$ cat src/rtl/core_bus_arbiter_pkg.sv
// core_bus_arbiter_pkg: shared types for the core-to-memory bus arbiter.
package core_bus_arbiter_pkg;
   typedef enum logic [1:0] {IDLE, REQ, WAIT, RESP} arb_state_t;
   typedef enum logic {OWN_I, OWN_D} owner_t;
   typedef enum logic [2:0] {MSIZE_1B, MSIZE_2B, MSIZE_4B, MSIZE_8B} msize_t;
   typedef struct packed {
      logic        is_write;
      logic [63:0] addr;
      logic [2:0]  size;
      logic [7:0]  strobe;
      logic [63:0] data;
   } mem_req_t;
   typedef struct packed {
      logic        ready;
      logic        valid;
      logic [63:0] data;
   } mem_resp_t;
   // Instruction words are 32-bit; addr[2] picks the half of the 64-bit beat.
   function automatic logic [31:0] ifetch_word(input logic [63:0] beat, input logic hi);
      return hi ? beat[63:32] : beat[31:0];
   endfunction
endpackage

$ cat src/rtl/core_bus_arbiter_if.sv
// core_bus_arbiter_if: core-side ibus/dbus handshakes plus the shared memory-bus handshake.
interface core_bus_arbiter_if;
   logic        ireq_valid;
   logic [63:0] ireq_addr;
   logic        iresp_addr_ok;
   logic        iresp_data_ok;
   logic [31:0] iresp_data;
   logic        dreq_valid;
   logic [63:0] dreq_addr;
   logic [2:0]  dreq_size;
   logic [7:0]  dreq_strobe;
   logic [63:0] dreq_data;
   logic        dresp_addr_ok;
   logic        dresp_data_ok;
   logic [63:0] dresp_data;
   logic        mreq_valid;
   logic        mreq_is_write;
   logic [63:0] mreq_addr;
   logic [2:0]  mreq_size;
   logic [7:0]  mreq_strobe;
   logic [63:0] mreq_data;
   logic        mresp_ready;
   logic        mresp_valid;
   logic [63:0] mresp_data;
   modport slave (
      input  ireq_valid, ireq_addr, dreq_valid, dreq_addr, dreq_size, dreq_strobe, dreq_data,
             mresp_ready, mresp_valid, mresp_data,
      output iresp_addr_ok, iresp_data_ok, iresp_data, dresp_addr_ok, dresp_data_ok, dresp_data,
             mreq_valid, mreq_is_write, mreq_addr, mreq_size, mreq_strobe, mreq_data
   );
   modport master (
      output ireq_valid, ireq_addr, dreq_valid, dreq_addr, dreq_size, dreq_strobe, dreq_data,
             mresp_ready, mresp_valid, mresp_data,
      input  iresp_addr_ok, iresp_data_ok, iresp_data, dresp_addr_ok, dresp_data_ok, dresp_data,
             mreq_valid, mreq_is_write, mreq_addr, mreq_size, mreq_strobe, mreq_data
   );
endinterface

$ cat src/rtl/core_bus_arbiter_arb_select.sv
// core_bus_arbiter_arb_select: picks the next bus owner from the two request valids,
// either dbus-first or alternating when both ask in the same cycle.
module core_bus_arbiter_arb_select
   import core_bus_arbiter_pkg::*;
#(
   parameter bit DBUS_FIRST = 1'b1
) (
   input  logic   clk,
   input  logic   reset,
   input  logic   en,
   input  logic   ivalid,
   input  logic   dvalid,
   output logic   gnt_valid,
   output owner_t gnt
);
   owner_t ptr;
   assign gnt_valid = ivalid || dvalid;
   assign gnt = (dvalid && (!ivalid || DBUS_FIRST || ptr == OWN_D)) ? OWN_D : OWN_I;
   // Only a contested grant advances the pointer; a lone requester never disturbs it.
   always_ff @(posedge clk or negedge reset)
      if (!reset) ptr <= OWN_D;
      else if (en && ivalid && dvalid) ptr <= ptr == OWN_D ? OWN_I : OWN_D;
endmodule

$ cat src/rtl/core_bus_arbiter.sv
// core_bus_arbiter: serialises the core's ibus and dbus requests onto one memory bus,
// one transaction at a time, and returns each response to the requester that issued it.
module core_bus_arbiter
   import core_bus_arbiter_pkg::*;
#(
   parameter int TIMEOUT    = 1024,
   parameter int DBUS_FIRST = 1
) (
   input  logic              clk,
   input  logic              reset,
   core_bus_arbiter_if.slave bus,
   output logic              err_timeout
);
   localparam logic [1:0] S_IDLE = IDLE;
   localparam logic [1:0] S_REQ  = REQ;
   localparam logic [1:0] S_WAIT = WAIT;
   localparam logic [1:0] S_RESP = RESP;
   localparam int CW = TIMEOUT > 0 ? $clog2(TIMEOUT + 1) : 1;
   logic [1:0]    state;
   owner_t        owner;
   owner_t        gnt;
   logic          gnt_valid;
   logic          done;
   mem_req_t      req_q;
   mem_req_t      dreq_s;
   mem_req_t      ireq_s;
   mem_resp_t     mresp;
   logic [CW-1:0] cnt;
   logic [CW-1:0] cnt_n;
   core_bus_arbiter_arb_select #(.DBUS_FIRST(DBUS_FIRST != 0)) u_sel (
      .clk(clk),
      .reset(reset),
      .en(state == S_IDLE),
      .ivalid(bus.ireq_valid),
      .dvalid(bus.dreq_valid),
      .gnt_valid(gnt_valid),
      .gnt(gnt)
   );
   assign mresp  = {bus.mresp_ready, bus.mresp_valid, bus.mresp_data};
   assign dreq_s = {|bus.dreq_strobe, bus.dreq_addr, bus.dreq_size, bus.dreq_strobe, bus.dreq_data};
   assign ireq_s = {1'b0, bus.ireq_addr, MSIZE_4B, 8'd0, 64'd0};
   // A beat accepted together with the request skips WAIT entirely.
   assign done   = (state == S_REQ && mresp.ready && mresp.valid) || (state == S_WAIT && mresp.valid);
   assign cnt_n  = cnt + CW'(1);
   assign {bus.mreq_is_write, bus.mreq_addr, bus.mreq_size, bus.mreq_strobe, bus.mreq_data} = req_q;
   always_ff @(posedge clk or negedge reset)
      if (!reset) begin
         state             <= S_IDLE;
         owner             <= OWN_I;
         req_q             <= '0;
         bus.mreq_valid    <= 1'b0;
         bus.iresp_addr_ok <= 1'b0;
         bus.dresp_addr_ok <= 1'b0;
         bus.iresp_data_ok <= 1'b0;
         bus.dresp_data_ok <= 1'b0;
         bus.iresp_data    <= '0;
         bus.dresp_data    <= '0;
      end else begin
         bus.iresp_addr_ok <= 1'b0;
         bus.dresp_addr_ok <= 1'b0;
         bus.iresp_data_ok <= done && owner == OWN_I;
         bus.dresp_data_ok <= done && owner == OWN_D;
         if (done && owner == OWN_I) bus.iresp_data <= ifetch_word(mresp.data, req_q.addr[2]);
         if (done && owner == OWN_D) bus.dresp_data <= req_q.is_write ? 64'd0 : mresp.data;
         case (state)
            S_IDLE:
               if (gnt_valid) begin
                  owner             <= gnt;
                  req_q             <= gnt == OWN_D ? dreq_s : ireq_s;
                  bus.mreq_valid    <= 1'b1;
                  bus.iresp_addr_ok <= gnt == OWN_I;
                  bus.dresp_addr_ok <= gnt == OWN_D;
                  state             <= S_REQ;
               end
            S_REQ:
               if (mresp.ready) begin
                  bus.mreq_valid <= 1'b0;
                  state          <= mresp.valid ? S_RESP : S_WAIT;
               end
            S_WAIT:
               if (mresp.valid) state <= S_RESP;
            default:
               state <= S_IDLE;
         endcase
      end
   // The timeout only flags a stuck memory; the FSM keeps waiting regardless.
   always_ff @(posedge clk or negedge reset)
      if (!reset) begin
         cnt         <= '0;
         err_timeout <= 1'b0;
      end else if (state == S_REQ || state == S_WAIT) begin
         if (cnt != CW'(TIMEOUT)) cnt <= cnt_n;
         if (TIMEOUT != 0 && cnt_n == CW'(TIMEOUT)) err_timeout <= 1'b1;
      end else begin
         cnt <= '0;
      end
endmodule

$ cat src/flat_wrapper.sv
// flat-port wrapper written by rule: the top's interface ports become plain ports
module core_bus_arbiter_flat import core_bus_arbiter_pkg::*;
#(
   parameter int TIMEOUT    = 1024,
   parameter int DBUS_FIRST = 1
)
  (clk, reset, err_timeout, bus_ireq_valid, bus_ireq_addr, bus_dreq_valid, bus_dreq_addr, bus_dreq_size, bus_dreq_strobe, bus_dreq_data, bus_mresp_ready, bus_mresp_valid, bus_mresp_data, bus_iresp_addr_ok, bus_iresp_data_ok, bus_iresp_data, bus_dresp_addr_ok, bus_dresp_data_ok, bus_dresp_data, bus_mreq_valid, bus_mreq_is_write, bus_mreq_addr, bus_mreq_size, bus_mreq_strobe, bus_mreq_data);
  core_bus_arbiter_if bus_i ();
  input  logic clk;
  input  logic reset;
  output logic err_timeout;
  input wire logic [$bits(bus_i.ireq_valid)-1:0] bus_ireq_valid;
  input wire logic [$bits(bus_i.ireq_addr)-1:0] bus_ireq_addr;
  input wire logic [$bits(bus_i.dreq_valid)-1:0] bus_dreq_valid;
  input wire logic [$bits(bus_i.dreq_addr)-1:0] bus_dreq_addr;
  input wire logic [$bits(bus_i.dreq_size)-1:0] bus_dreq_size;
  input wire logic [$bits(bus_i.dreq_strobe)-1:0] bus_dreq_strobe;
  input wire logic [$bits(bus_i.dreq_data)-1:0] bus_dreq_data;
  input wire logic [$bits(bus_i.mresp_ready)-1:0] bus_mresp_ready;
  input wire logic [$bits(bus_i.mresp_valid)-1:0] bus_mresp_valid;
  input wire logic [$bits(bus_i.mresp_data)-1:0] bus_mresp_data;
  output wire logic [$bits(bus_i.iresp_addr_ok)-1:0] bus_iresp_addr_ok;
  output wire logic [$bits(bus_i.iresp_data_ok)-1:0] bus_iresp_data_ok;
  output wire logic [$bits(bus_i.iresp_data)-1:0] bus_iresp_data;
  output wire logic [$bits(bus_i.dresp_addr_ok)-1:0] bus_dresp_addr_ok;
  output wire logic [$bits(bus_i.dresp_data_ok)-1:0] bus_dresp_data_ok;
  output wire logic [$bits(bus_i.dresp_data)-1:0] bus_dresp_data;
  output wire logic [$bits(bus_i.mreq_valid)-1:0] bus_mreq_valid;
  output wire logic [$bits(bus_i.mreq_is_write)-1:0] bus_mreq_is_write;
  output wire logic [$bits(bus_i.mreq_addr)-1:0] bus_mreq_addr;
  output wire logic [$bits(bus_i.mreq_size)-1:0] bus_mreq_size;
  output wire logic [$bits(bus_i.mreq_strobe)-1:0] bus_mreq_strobe;
  output wire logic [$bits(bus_i.mreq_data)-1:0] bus_mreq_data;
  assign bus_i.ireq_valid = bus_ireq_valid;
  assign bus_i.ireq_addr = bus_ireq_addr;
  assign bus_i.dreq_valid = bus_dreq_valid;
  assign bus_i.dreq_addr = bus_dreq_addr;
  assign bus_i.dreq_size = bus_dreq_size;
  assign bus_i.dreq_strobe = bus_dreq_strobe;
  assign bus_i.dreq_data = bus_dreq_data;
  assign bus_i.mresp_ready = bus_mresp_ready;
  assign bus_i.mresp_valid = bus_mresp_valid;
  assign bus_i.mresp_data = bus_mresp_data;
  assign bus_iresp_addr_ok = bus_i.iresp_addr_ok;
  assign bus_iresp_data_ok = bus_i.iresp_data_ok;
  assign bus_iresp_data = bus_i.iresp_data;
  assign bus_dresp_addr_ok = bus_i.dresp_addr_ok;
  assign bus_dresp_data_ok = bus_i.dresp_data_ok;
  assign bus_dresp_data = bus_i.dresp_data;
  assign bus_mreq_valid = bus_i.mreq_valid;
  assign bus_mreq_is_write = bus_i.mreq_is_write;
  assign bus_mreq_addr = bus_i.mreq_addr;
  assign bus_mreq_size = bus_i.mreq_size;
  assign bus_mreq_strobe = bus_i.mreq_strobe;
  assign bus_mreq_data = bus_i.mreq_data;
  core_bus_arbiter #(.TIMEOUT(TIMEOUT), .DBUS_FIRST(DBUS_FIRST)) u_core (.clk(clk), .reset(reset), .bus(bus_i), .err_timeout(err_timeout));
endmodule
$ cat config.mk
export PLATFORM = asap7
export DESIGN_NAME = core_bus_arbiter_flat
export DESIGN_NICKNAME = d
export VERILOG_FILES = /design/src/rtl/core_bus_arbiter_pkg.sv /design/src/rtl/core_bus_arbiter_if.sv /design/src/rtl/core_bus_arbiter_arb_select.sv /design/src/rtl/core_bus_arbiter.sv /design/src/flat_wrapper.sv
export SDC_FILE = /design/constraint.sdc
export NUM_CORES = 1
export LEC_CHECK = 0
export BUFFER_PORTS_ARGS = -buffer_cell BUFx3_ASAP7_75t_R
export CAP_MARGIN = 20
export CORE_AREA = 2 2 19.7 19.9
export CORNER = BC
export DETAILED_ROUTE_END_ITERATION = 16
export DIE_AREA = 0 0 21.7 21.9
export PLACE_DENSITY = 0.92
export SLEW_MARGIN = 5
export SYNTH_ARGS = -nofsm -noshare
export SYNTH_HDL_FRONTEND = slang
export SYNTH_SLANG_ARGS = --single-unit
$ cat constraint.sdc
# times in ps, capacitances in fF
create_clock -name clk -period 296 [get_ports clk]
set_clock_uncertainty 20 [all_clocks]
set_input_delay 14.8 -clock clk [delete_from_list [all_inputs] [get_ports clk]]
set_output_delay 14.8 -clock clk [all_outputs]
set_load 1 [all_outputs]
==> impl_metrics.sql, run 1 <==
INSERT INTO impl_metrics (metric_group, metric, value, unit) VALUES
('detailed_routing', 'detail_route.first_pass.iterations', '7', ''),
('sta', 'final.hold.worst_slack', '-61.2', 'ps'),
('global_routing', 'via_count_of_the_first_global_routing_pass', '16000', ''),
('detailed_routing', 'wl_m2', '1.85', 'mm'),
('synth', 'syn_area', '166', 'um^2'),
('outcome', 'failed_checks', 'hold timing, setup timing', ''),
('place', 'place.port_buffers', '514', ''),
('detailed_routing', 'm4RoutedLength', '2.39', 'mm'),
('detailed_routing', 'route.detailed.drc', '0', ''),
('sta', 'relSlewSlack', '20.9', '%'),
('synth', 'syn_avg_cell_area', '0.157', 'um^2'),
('sta', 'post-route-period-util', '103', '%'),
('synth', 'netlist_top_cells_count', '284 x INVx1_ASAP7_75t_R, 256 x DFFASRHQNx1_ASAP7_75t_R, 139 x AO32x1_ASAP7_75t_R, 75 x AND3x1_ASAP7_75t_R, 69 x BUFx2_ASAP7_75t_R', ''),
('sta', 'finalWorstSetupSlack', '-8.84', 'ps'),
('cells_and_area', 'nets', '2913', ''),
('place', 'numPlacedInstances', '1885', ''),
('detailed_routing', 'wl_m3', '4.31', 'mm'),
('outcome', 'run_status', 'finished, violations left', ''),
('clock_network', 'clkSlewWorstSetupHoldPaths', '14', 'ps'),
('setup_path', 'worstReg2RegEnd', 'u_core.bus.mreq_addr[10]$_DFFE_PN0P_', ''),
('floorplan', 'fp.dieH', '21.9', 'um'),
('synth', 'synth_sequential_area_ratio', '58.6', '%'),
('synth', 'ys_top_cells_by_area', 'DFFASRHQNx1_ASAP7_75t_R 59%, AO32x1_ASAP7_75t_R 9.8%, INVx1_ASAP7_75t_R 7.5%', ''),
('sta', 'finalHoldViolations', '203', ''),
('setup_path', 'worst-setup-path-type', 'flop to flop', ''),
('global_routing', 'grt.total_usage', '17.1', '%'),
('setup_path', 'timing.critical_path.arrival', '359', 'ps'),
('floorplan', 'floorplan.initialDensity', '53.6', '%'),
('power_and_ir_drop', 'leakage_power_figure', '140', 'nW'),
('cells_and_area', 'area_growth', '74.9', '%'),
('detailed_routing', 'ant_nets', '0', ''),
('global_routing', 'grt_overflow_total', '0', ''),
('sta', 'worstMarginPinSlew', '253', 'ps'),
('cells_and_area', 'final-instance-count-excl-fill', '2786', ''),
('floorplan', 'core.rowCount', '65', ''),
('cells_and_area', 'insertedDiodeCount', '0', ''),
('global_routing', 'maximum_number_of_pins_on_one_net_before_global_route_repair', '72', ''),
('clock_network', 'max-clock-path-buffers', '3', ''),
('detailed_routing', 'drt-wirelength-per-cell', '3.47', 'um'),
('power_and_ir_drop', 'total_power', '8.12', 'mW'),
('sta', 'finalSetupViolCount', '7', ''),
('sta', 'setup_repair_after_global_routing_missed_its_margin', 'false', ''),
('cells_and_area', 'number_of_filler_cells_placed_in_the_layout', '612', ''),
('setup_path', 'regToRegSetupSlack', '-9', 'ps'),
('clock_network', 'insertion_delay', '77', 'ps'),
('floorplan', 'die_w', '21.7', 'um'),
('synth', 'post-synth-top-area-cell', 'DFFASRHQNx1_ASAP7_75t_R', ''),
('setup_path', 'worst_setup_path_startpoint', 'u_core.state[0]$_DFFE_PN0P_', ''),
('floorplan', 'floorplan.die_area', '475', 'um^2'),
('setup_path', 'critical_path.max_fanout', '71', ''),
('detailed_routing', 'drtIter0Drc', '1013', ''),
('cells_and_area', 'finish.instance_area', '290', 'um^2'),
('sta', 'setup_total_negative_slack', '-34.2', 'ps'),
('synth', 'postSynthCellCount', '1056', ''),
('detailed_routing', 'dr_total_vias', '22200', ''),
('synth', 'ys_types', '30', ''),
('place', 'detailed_place.area', '220', 'um^2'),
('setup_path', 'critical_path.endpoint', 'u_core.bus.mreq_addr[10]$_DFFE_PN0P_', ''),
('power_and_ir_drop', 'pwr_density_cell', '28000', 'nW/um^2'),
('clock_network', 'numCtsBuffers', '29', ''),
('power_and_ir_drop', 'vdd_drop_max', '0.00809', 'V'),
('global_routing', 'grt_first_pass_wirelength', '10.2', 'mm'),
('cells_and_area', 'final_layout_size_suffix_gt1_share', '55.8', '%'),
('floorplan', 'design.portCount', '515', ''),
('floorplan', 'core_area', '309', 'um^2'),
('sta', 'period_minus_slack', '305', 'ps'),
('sta', 'fmaxAchievable', '3280', 'MHz'),
('clock_network', 'cts_root_buffer', 'BUFx4_ASAP7_75t_R', ''),
('min_path', 'hold_path_class', 'input port to flop', ''),
('detailed_routing', 'route.final.wire_length', '9.67', 'mm'),
('place', 'dp_hpwl', '4.26', 'mm');
worst max-delay path, cell delays in order, from the launching register on:
cell	delay, ps
DFFASRHQNx1_ASAP7_75t_R	61
AND2x4_ASAP7_75t_R	28
OAI21x1_ASAP7_75t_R	41
BUFx6f_ASAP7_75t_R	35
AO221x1_ASAP7_75t_R	38
BUFx2_ASAP7_75t_R	15
BUFx2_ASAP7_75t_R	13
BUFx2_ASAP7_75t_R	13
worst min path at each step:
stage	startpoint	end	slack (ps)	cells past startpoint
after detailed placement	bus_dreq_size[1]	u_core.bus.mreq_size[1]$_DFFE_PN0P_	7	3
after global routing	bus_ireq_addr[32]	u_core.bus.mreq_addr[32]$_DFFE_PN0P_	-63	3
final	bus_ireq_addr[32]	u_core.bus.mreq_addr[32]$_DFFE_PN0P_	-61	3
after global placement	bus_dreq_size[1]	u_core.bus.mreq_size[1]$_DFFE_PN0P_	7	3
after floorplan	reset	u_core.bus.dresp_addr_ok$_DFF_PN0_	-22	0
after CTS	bus_dreq_strobe[2]	u_core.bus.mreq_strobe[2]$_DFFE_PN0P_	-67	2
power by group:
part | leakage [nW] | switching [mW] | internal (mW)
clock network | 5.92 | 0.513 | 0.591
registers | 28.9 | 0.366 | 2.14
logic | 105 | 2.15 | 2.36
total | 140 | 3.03 | 5.09
registers in the layout, summed over array words and instances, names as in the netlist:
signal                    flops
u_core.bus.iresp_addr_ok      1
u_core.bus.dresp_data_ok      1
u_core.bus.mreq_data         64
u_core.bus.dresp_addr_ok      1
u_core.state                  2
u_core.bus.dresp_data        64
u_core.owner                  1
u_core.bus.mreq_addr         64
u_core.bus.mreq_valid         1
u_core.bus.mreq_size          3
u_core.bus.iresp_data_ok      1
u_core.err_timeout            1
u_core.bus.iresp_data        32
u_core.bus.mreq_strobe        8
u_core.bus.mreq_is_write      1
u_core.cnt                   11
layer usage:
| layer | track usage, % | part of all wire (%) | up-vias |
|---|---|---|---|
| M1 | - | - | 6567 |
| M2 | 30.6 | 19 | 10300 |
| M3 | 33.7 | 45 | 4290 |
| M4 | 12.0 | 25 | 943 |
| M5 | 7.98 | 10 | 59 |
| M6 | 0.485 | 0.67 | 20 |
| M7 | 0.119 | 0.49 | - |
layout by cell type, fill, tap and decap left out, drive strengths merged, types with 33 or more instances in the layout:
cell,count
DFFASRHQN,256
AO221,63
NAND2,46
TIEHI,256
AOI22,33
BUF,1435
OA211,33
AND3,75
AO32,139
INV,286
kinds of logic (layout without fill, tap and decap cells):
kind of cell / after synthesis / after routing / synth area share (%)
DFF: 256 / 256 / 58.6
buffers and inverters: 376 / 1721 / 12.2
AOI/OAI and AO/OA: 280 / 280 / 21.3
other: 1 / 256 / 0.0264
and+or+nand+nor: 140 / 140 / 7.54
xor gates and xnor gates: 3 / 3 / 0.299
cell type report:
type	count	area (um^2)	share of cell area, %
clock inverter	1	0.0729	0.0252
timing repair buffer	1389	110	37.9
sequential	256	97.0	33.5
inverter	285	12.5	4.31
tie	256	11.2	3.87
multi-input combinational	423	48.3	16.7
clock buffer	46	6.97	2.41
tap	130	3.79	1.31
per-stage QoR:
stage | utilization (%) | worst slack, ps
after floorplan | - | 94.8
after global placement | 71.3 | 71.1
after detailed placement | 71.3 | 67.8
after CTS | 82.8 | 52.5
after global routing | 93.8 | 0.884
final | 93.8 | -8.84
repair_timing:
action / 4_1_cts / 5_1_grt
hold buffers: 389 / 465
setup buffers: 0 / 0
resized for setup: 0 / 0
hold endpoints to repair: 500 / 242
setup endpoints to repair: 0 / 0
(Power assumes the default switching activity.)
==> inputs of run 2 (changes only) <==
- GPL_TIMING_DRIVEN: not set -> 0
==> impl_metrics.sql, run 2 <==
INSERT INTO impl_metrics (metric_group, metric, value, unit) VALUES
('floorplan', 'die_w', '21.7', 'um'),
('floorplan', 'core.rowCount', '65', ''),
('place', 'dp_hpwl', '4.76', 'mm'),
('floorplan', 'design.portCount', '515', ''),
('synth', 'syn_area', '166', 'um^2'),
('place', 'finalWeightedCongestion', '0.651', ''),
('synth', 'post-synth-top-area-cell', 'DFFASRHQNx1_ASAP7_75t_R', ''),
('floorplan', 'floorplan.initialDensity', '53.6', '%'),
('clock_network', 'numCtsBuffers', '28', ''),
('clock_network', 'max-clock-path-buffers', '3', ''),
('synth', 'synth_most_common_cell', 'INVx1_ASAP7_75t_R', ''),
('synth', 'synth-async-reset-ratio', '100', '%'),
('floorplan', 'fp.dieH', '21.9', 'um'),
('clock_network', 'htreeDepth', '1', ''),
('synth', 'netlist_top_cells_count', '284 x INVx1_ASAP7_75t_R, 256 x DFFASRHQNx1_ASAP7_75t_R, 139 x AO32x1_ASAP7_75t_R, 75 x AND3x1_ASAP7_75t_R, 69 x BUFx2_ASAP7_75t_R', ''),
('synth', 'yosysTopAreaCellShare', '58.6', '%'),
('synth', 'yosysWarnings', '1', ''),
('clock_network', 'cts_root_buffer', 'BUFx4_ASAP7_75t_R', ''),
('synth', 'ys_top_cells_by_area', 'DFFASRHQNx1_ASAP7_75t_R 59%, AO32x1_ASAP7_75t_R 9.8%, INVx1_ASAP7_75t_R 7.5%', ''),
('synth', 'yosys_register_bits', '256', ''),
('outcome', 'failed_stage', '5_1_grt', ''),
('outcome', 'run_status', 'aborted with a tool error', ''),
('clock_network', 'postCtsSetupRepairBufs', '0', ''),
('global_routing', 'maximum_number_of_pins_on_one_net_before_global_route_repair', '96', ''),
('clock_network', 'numClockSinks', '256', ''),
('synth', 'syn_avg_cell_area', '0.157', 'um^2'),
('outcome', 'stop_error', '[ERROR DPL-0033] detailed placement checks failed during check placement.', ''),
('synth', 'synth_ff_type', 'DFFASRHQNx1_ASAP7_75t_R', ''),
('synth', 'ys_types', '30', ''),
('synth', 'synth_sequential_area_ratio', '58.6', '%'),
('synth', 'postSynthCellCount', '1056', ''),
('place', 'place.port_buffers', '513', '');
==> run 2: cell counts after synthesis <==
Identical to the previous run, type by type.
==> run 2: through the flow <==
stage               worst slack [ps]  instances  util, %  cell area (um^2)
detailed placement              79.0       1956     73.2               226
CTS                             62.2       2409     85.0               263
floorplan                       94.8       1311        -               177
global placement                29.5       1954     73.0               225
==> run 2: kinds of logic after synthesis <==
kind of cell / after synthesis / share of synthesized area, %
AO/OA/AOI/OAI: 280 / 21.3
flip-flops: 256 / 58.6
buffers and inverters: 376 / 12.2
other: 1 / 0.0264
XOR/XNOR: 3 / 0.299
AND/OR/NAND/NOR: 140 / 7.54
==> run 2: what timing repair did <==
action,CTS
endpoints found under the hold margin,499
resized for setup,0
hold buffers,403
==> inputs of run 3 (changes only) <==
- CORE_AREA: 2 2 19.7 19.9 -> 2 2 22.5 22.7
- DIE_AREA: 0 0 21.7 21.9 -> 0 0 24.5 24.7
- PLACE_DENSITY: 0.92 -> not set
- PLACE_DENSITY_LB_ADDON: not set -> 0.15
==> impl_metrics.sql, run 3 (synthesis results as in run 1) <==
INSERT INTO impl_metrics (metric_group, metric, value, unit) VALUES
('power_and_ir_drop', 'leakage_power_figure', '148', 'nW'),
('sta', 'finalSetupViolCount', '0', ''),
('setup_path', 'crit_top_cell', 'BUFx2_ASAP7_75t_R', ''),
('clock_network', 'insertion_delay', '79', 'ps'),
('min_path', 'timing.hold.worst.start', 'bus_ireq_addr[0]', ''),
('cells_and_area', 'multi_input_area', '48.3', 'um^2'),
('place', 'numPlacedInstances', '1979', ''),
('sta', 'worstMarginPinSlew', '281', 'ps'),
('global_routing', 'grt.total_usage', '12.0', '%'),
('sta', 'post-route-period-util', '92.4', '%'),
('cells_and_area', 'sequential_cell_area', '97.0', 'um^2'),
('cells_and_area', 'final_layout_size_suffix_gt1_share', '57.8', '%'),
('detailed_routing', 'drtIter0Drc', '562', ''),
('detailed_routing', 'route.detailed.drc', '0', ''),
('job', 'timing.max_cap.violations', '0', ''),
('power_and_ir_drop', 'pwr-share-seq', '30.2', '%'),
('clock_network', 'cts_tree', 'done', ''),
('floorplan', 'core_area', '419', 'um^2'),
('setup_path', 'max_stage_delay', '59', 'ps'),
('sta', 'setup_total_negative_slack', '0', 'ps'),
('setup_path', 'crit_path_top_delay_cell', 'DFFASRHQNx1_ASAP7_75t_R', ''),
('setup_path', 'critical_path.max_fanout', '10', ''),
('cells_and_area', 'mostFrequentLayoutCell', 'BUFx2_ASAP7_75t_R', ''),
('setup_path', 'end_kind', 'flop', ''),
('detailed_routing', 'dr_total_vias', '19300', ''),
('power_and_ir_drop', 'total_power', '7.99', 'mW'),
('setup_path', 'timing.critical_path.arrival', '318', 'ps'),
('clock_network', 'clkSlewWorstSetupHoldPaths', '12', 'ps'),
('clock_network', 'cts_root_buffer', 'BUFx4_ASAP7_75t_R', ''),
('clock_network', 'htreeDepth', '1', ''),
('detailed_routing', 'ant_nets', '0', ''),
('floorplan', 'die_w', '24.5', 'um'),
('min_path', 'worst_hold_path.endpoint', 'u_core.bus.mreq_addr[0]$_DFFE_PN0P_', ''),
('sta', 'final.hold.worst_slack', '-60.8', 'ps'),
('cells_and_area', 'final-instance-count-excl-fill', '2933', ''),
('global_routing', 'grt_overflow_total', '0', ''),
('setup_path', 'regToRegSetupSlack', '23', 'ps'),
('sta', 'period_minus_slack', '273', 'ps'),
('cells_and_area', 'layout_common_cells', '980 x BUFx2_ASAP7_75t_R, 519 x BUFx3_ASAP7_75t_R, 284 x INVx1_ASAP7_75t_R, 256 x DFFASRHQNx1_ASAP7_75t_R, 256 x TIEHIx1_ASAP7_75t_R', ''),
('setup_path', 'worst_path_dominant_cell_family', 'buffers and inverters', ''),
('power_and_ir_drop', 'pwr_density_cell', '26600', 'nW/um^2'),
('clock_network', 'numClockSinks', '256', ''),
('floorplan', 'floorplan.die_area', '605', 'um^2'),
('detailed_routing', 'post_drt_via_cell_ratio', '6.57', ''),
('sta', 'final-max-slew-violation-count', '0', ''),
('sta', 'finalHoldViolations', '207', ''),
('power_and_ir_drop', 'share_comb_of_total_power', '55.5', '%'),
('floorplan', 'design.portCount', '515', ''),
('power_and_ir_drop', 'vdd_drop_max', '0.00874', 'V'),
('place', 'finalWeightedCongestion', '0.604', ''),
('power_and_ir_drop', 'internal_power', '5.30', 'mW'),
('sta', 'relSlewSlack', '12.2', '%'),
('setup_path', 'worstReg2RegEnd', 'u_core.bus.mreq_addr[55]$_DFFE_PN0P_', ''),
('floorplan', 'floorplan.initialDensity', '39.5', '%'),
('setup_path', 'r2r_cells', '10', ''),
('power_and_ir_drop', 'power_switching_share', '33.6', '%'),
('setup_path', 'critical_path.cell_chain', 'AND2x4 > OA21x2 > BUFx4f > BUFx3 > AND3x1 > BUFx2 > AO221x1 > BUFx2 > BUFx2 > BUFx2', ''),
('cells_and_area', 'number_of_filler_cells_placed_in_the_layout', '1895', ''),
('setup_path', 'worst-setup-path-type', 'flop to flop', ''),
('place', 'dp_hpwl', '4.73', 'mm'),
('setup_path', 'required', '340', 'ps'),
('global_routing', 'maximum_number_of_pins_on_one_net_before_global_route_repair', '88', ''),
('setup_path', 'worst_setup_path_start_kind', 'flop', ''),
('floorplan', 'fp.dieH', '24.7', 'um'),
('global_routing', 'via_count_of_the_first_global_routing_pass', '15300', ''),
('outcome', 'run_status', 'finished, violations left', ''),
('min_path', 'worst_hold_path.num_cells', '3', ''),
('outcome', 'failed_checks', 'hold timing', ''),
('setup_path', 'regToRegStartpoint', 'u_core.state[0]$_DFFE_PN0P_', ''),
('detailed_routing', 'detail_route.first_pass.iterations', '4', ''),
('floorplan', 'core.rowCount', '76', ''),
('cells_and_area', 'area_growth', '81.5', '%'),
('detailed_routing', 'route.final.wire_length', '7.18', 'mm'),
('setup_path', 'crit_buf_inv', '6', ''),
('power_and_ir_drop', 'switchingPower', '2.69', 'mW'),
('sta', 'fmaxAchievable', '3660', 'MHz'),
('place', 'place.port_buffers', '513', ''),
('cells_and_area', 'insertedDiodeCount', '0', ''),
('cells_and_area', 'nets', '3033', ''),
('sta', 'setup_repair_after_global_routing_missed_its_margin', 'false', ''),
('clock_network', 'max-clock-path-buffers', '3', ''),
('global_routing', 'grt_first_pass_wirelength', '9.16', 'mm'),
('min_path', 'hold_path_class', 'input port to flop', ''),
('detailed_routing', 'drt-wirelength-per-cell', '2.45', 'um'),
('power_and_ir_drop', 'clock_power_share', '14.3', '%'),
('clock_network', 'numCtsBuffers', '31', '');
==> run 3: per-stage QoR <==
| step | hold slack, ps | utilization (%) | area (um^2) | setup slack (ps) |
|---|---|---|---|---|
| 2_1_floorplan | -22.1 | - | 177 | 94.8 |
| 3_3_place_gp | 7.89 | 54.0 | 226 | 18.3 |
| 3_5_place_dp | -2.46 | 54.2 | 227 | 70.2 |
| 4_1_cts | -72.5 | 63.2 | 265 | 54.6 |
| 5_1_grt | -67.2 | 71.8 | 301 | 17.1 |
| 6_report | -60.8 | 71.8 | 301 | 22.5 |
==> run 3: worst max path at each step <==
stage / start / cells past startpoint / end / slack [ps]
2_1_floorplan: u_core.state[0]$_DFFE_PN0P_ / 6 / u_core.bus.mreq_addr[63]$_DFFE_PN0P_ / 95
3_3_place_gp: reset / 1 / u_core.bus.mreq_data[10]$_DFFE_PN0P_ / 18
3_5_place_dp: u_core.state[0]$_DFFE_PN0P_ / 5 / u_core.bus.mreq_addr[60]$_DFFE_PN0P_ / 70
4_1_cts: u_core.state[0]$_DFFE_PN0P_ / 6 / u_core.bus.mreq_addr[60]$_DFFE_PN0P_ / 55
5_1_grt: u_core.state[0]$_DFFE_PN0P_ / 10 / u_core.bus.mreq_addr[55]$_DFFE_PN0P_ / 17
6_report: u_core.state[0]$_DFFE_PN0P_ / 10 / u_core.bus.mreq_addr[55]$_DFFE_PN0P_ / 23
==> run 3: cell type report <==
type	count	area share, %
Multi-Input combinational cell	423	16.1
Inverter	285	4.15
Clock inverter	2	0.0582
Tap cell	152	1.47
Clock buffer	52	2.58
Sequential cell	256	32.3
Tie cell	256	3.72
Timing Repair Buffer	1416	37.1
Buffer	91	2.57
==> run 3: worst min-delay path, cell delays in order <==
cell,delay [ps]
BUFx3_ASAP7_75t_R,10
AND3x1_ASAP7_75t_R,10
AO221x1_ASAP7_75t_R,15
==> run 3: power by group through the flow <==
stage / Sequential, mW / Clock, mW / Combinational [mW]
4_1_cts: 2.39 / 1.14 / 3.75
5_1_grt: 2.44 / 1.19 / 4.60
6_report: 2.41 / 1.14 / 4.43
2_1_floorplan: 2.38 / 0 / 1.83
3_5_place_dp: 2.42 / 0 / 3.25
3_3_place_gp: 2.42 / 0 / 3.23
==> run 3: routing by layer <==
metal	vias to the layer above	global-route usage, %	wire length (um)
M7	-	0	0
M6	0	0	4
M5	8	6.47	515
M4	380	7.61	1270
M3	2006	21.9	3350
M2	10100	24.0	2050
M1	6812	-	-
==> run 3: timing repair <==
item | in CTS | in global routing
endpoints found under the hold margin | 452 | 243
setup buffers | 0 | 0
gates resized for setup | 0 | 0
hold buffers | 408 | 492
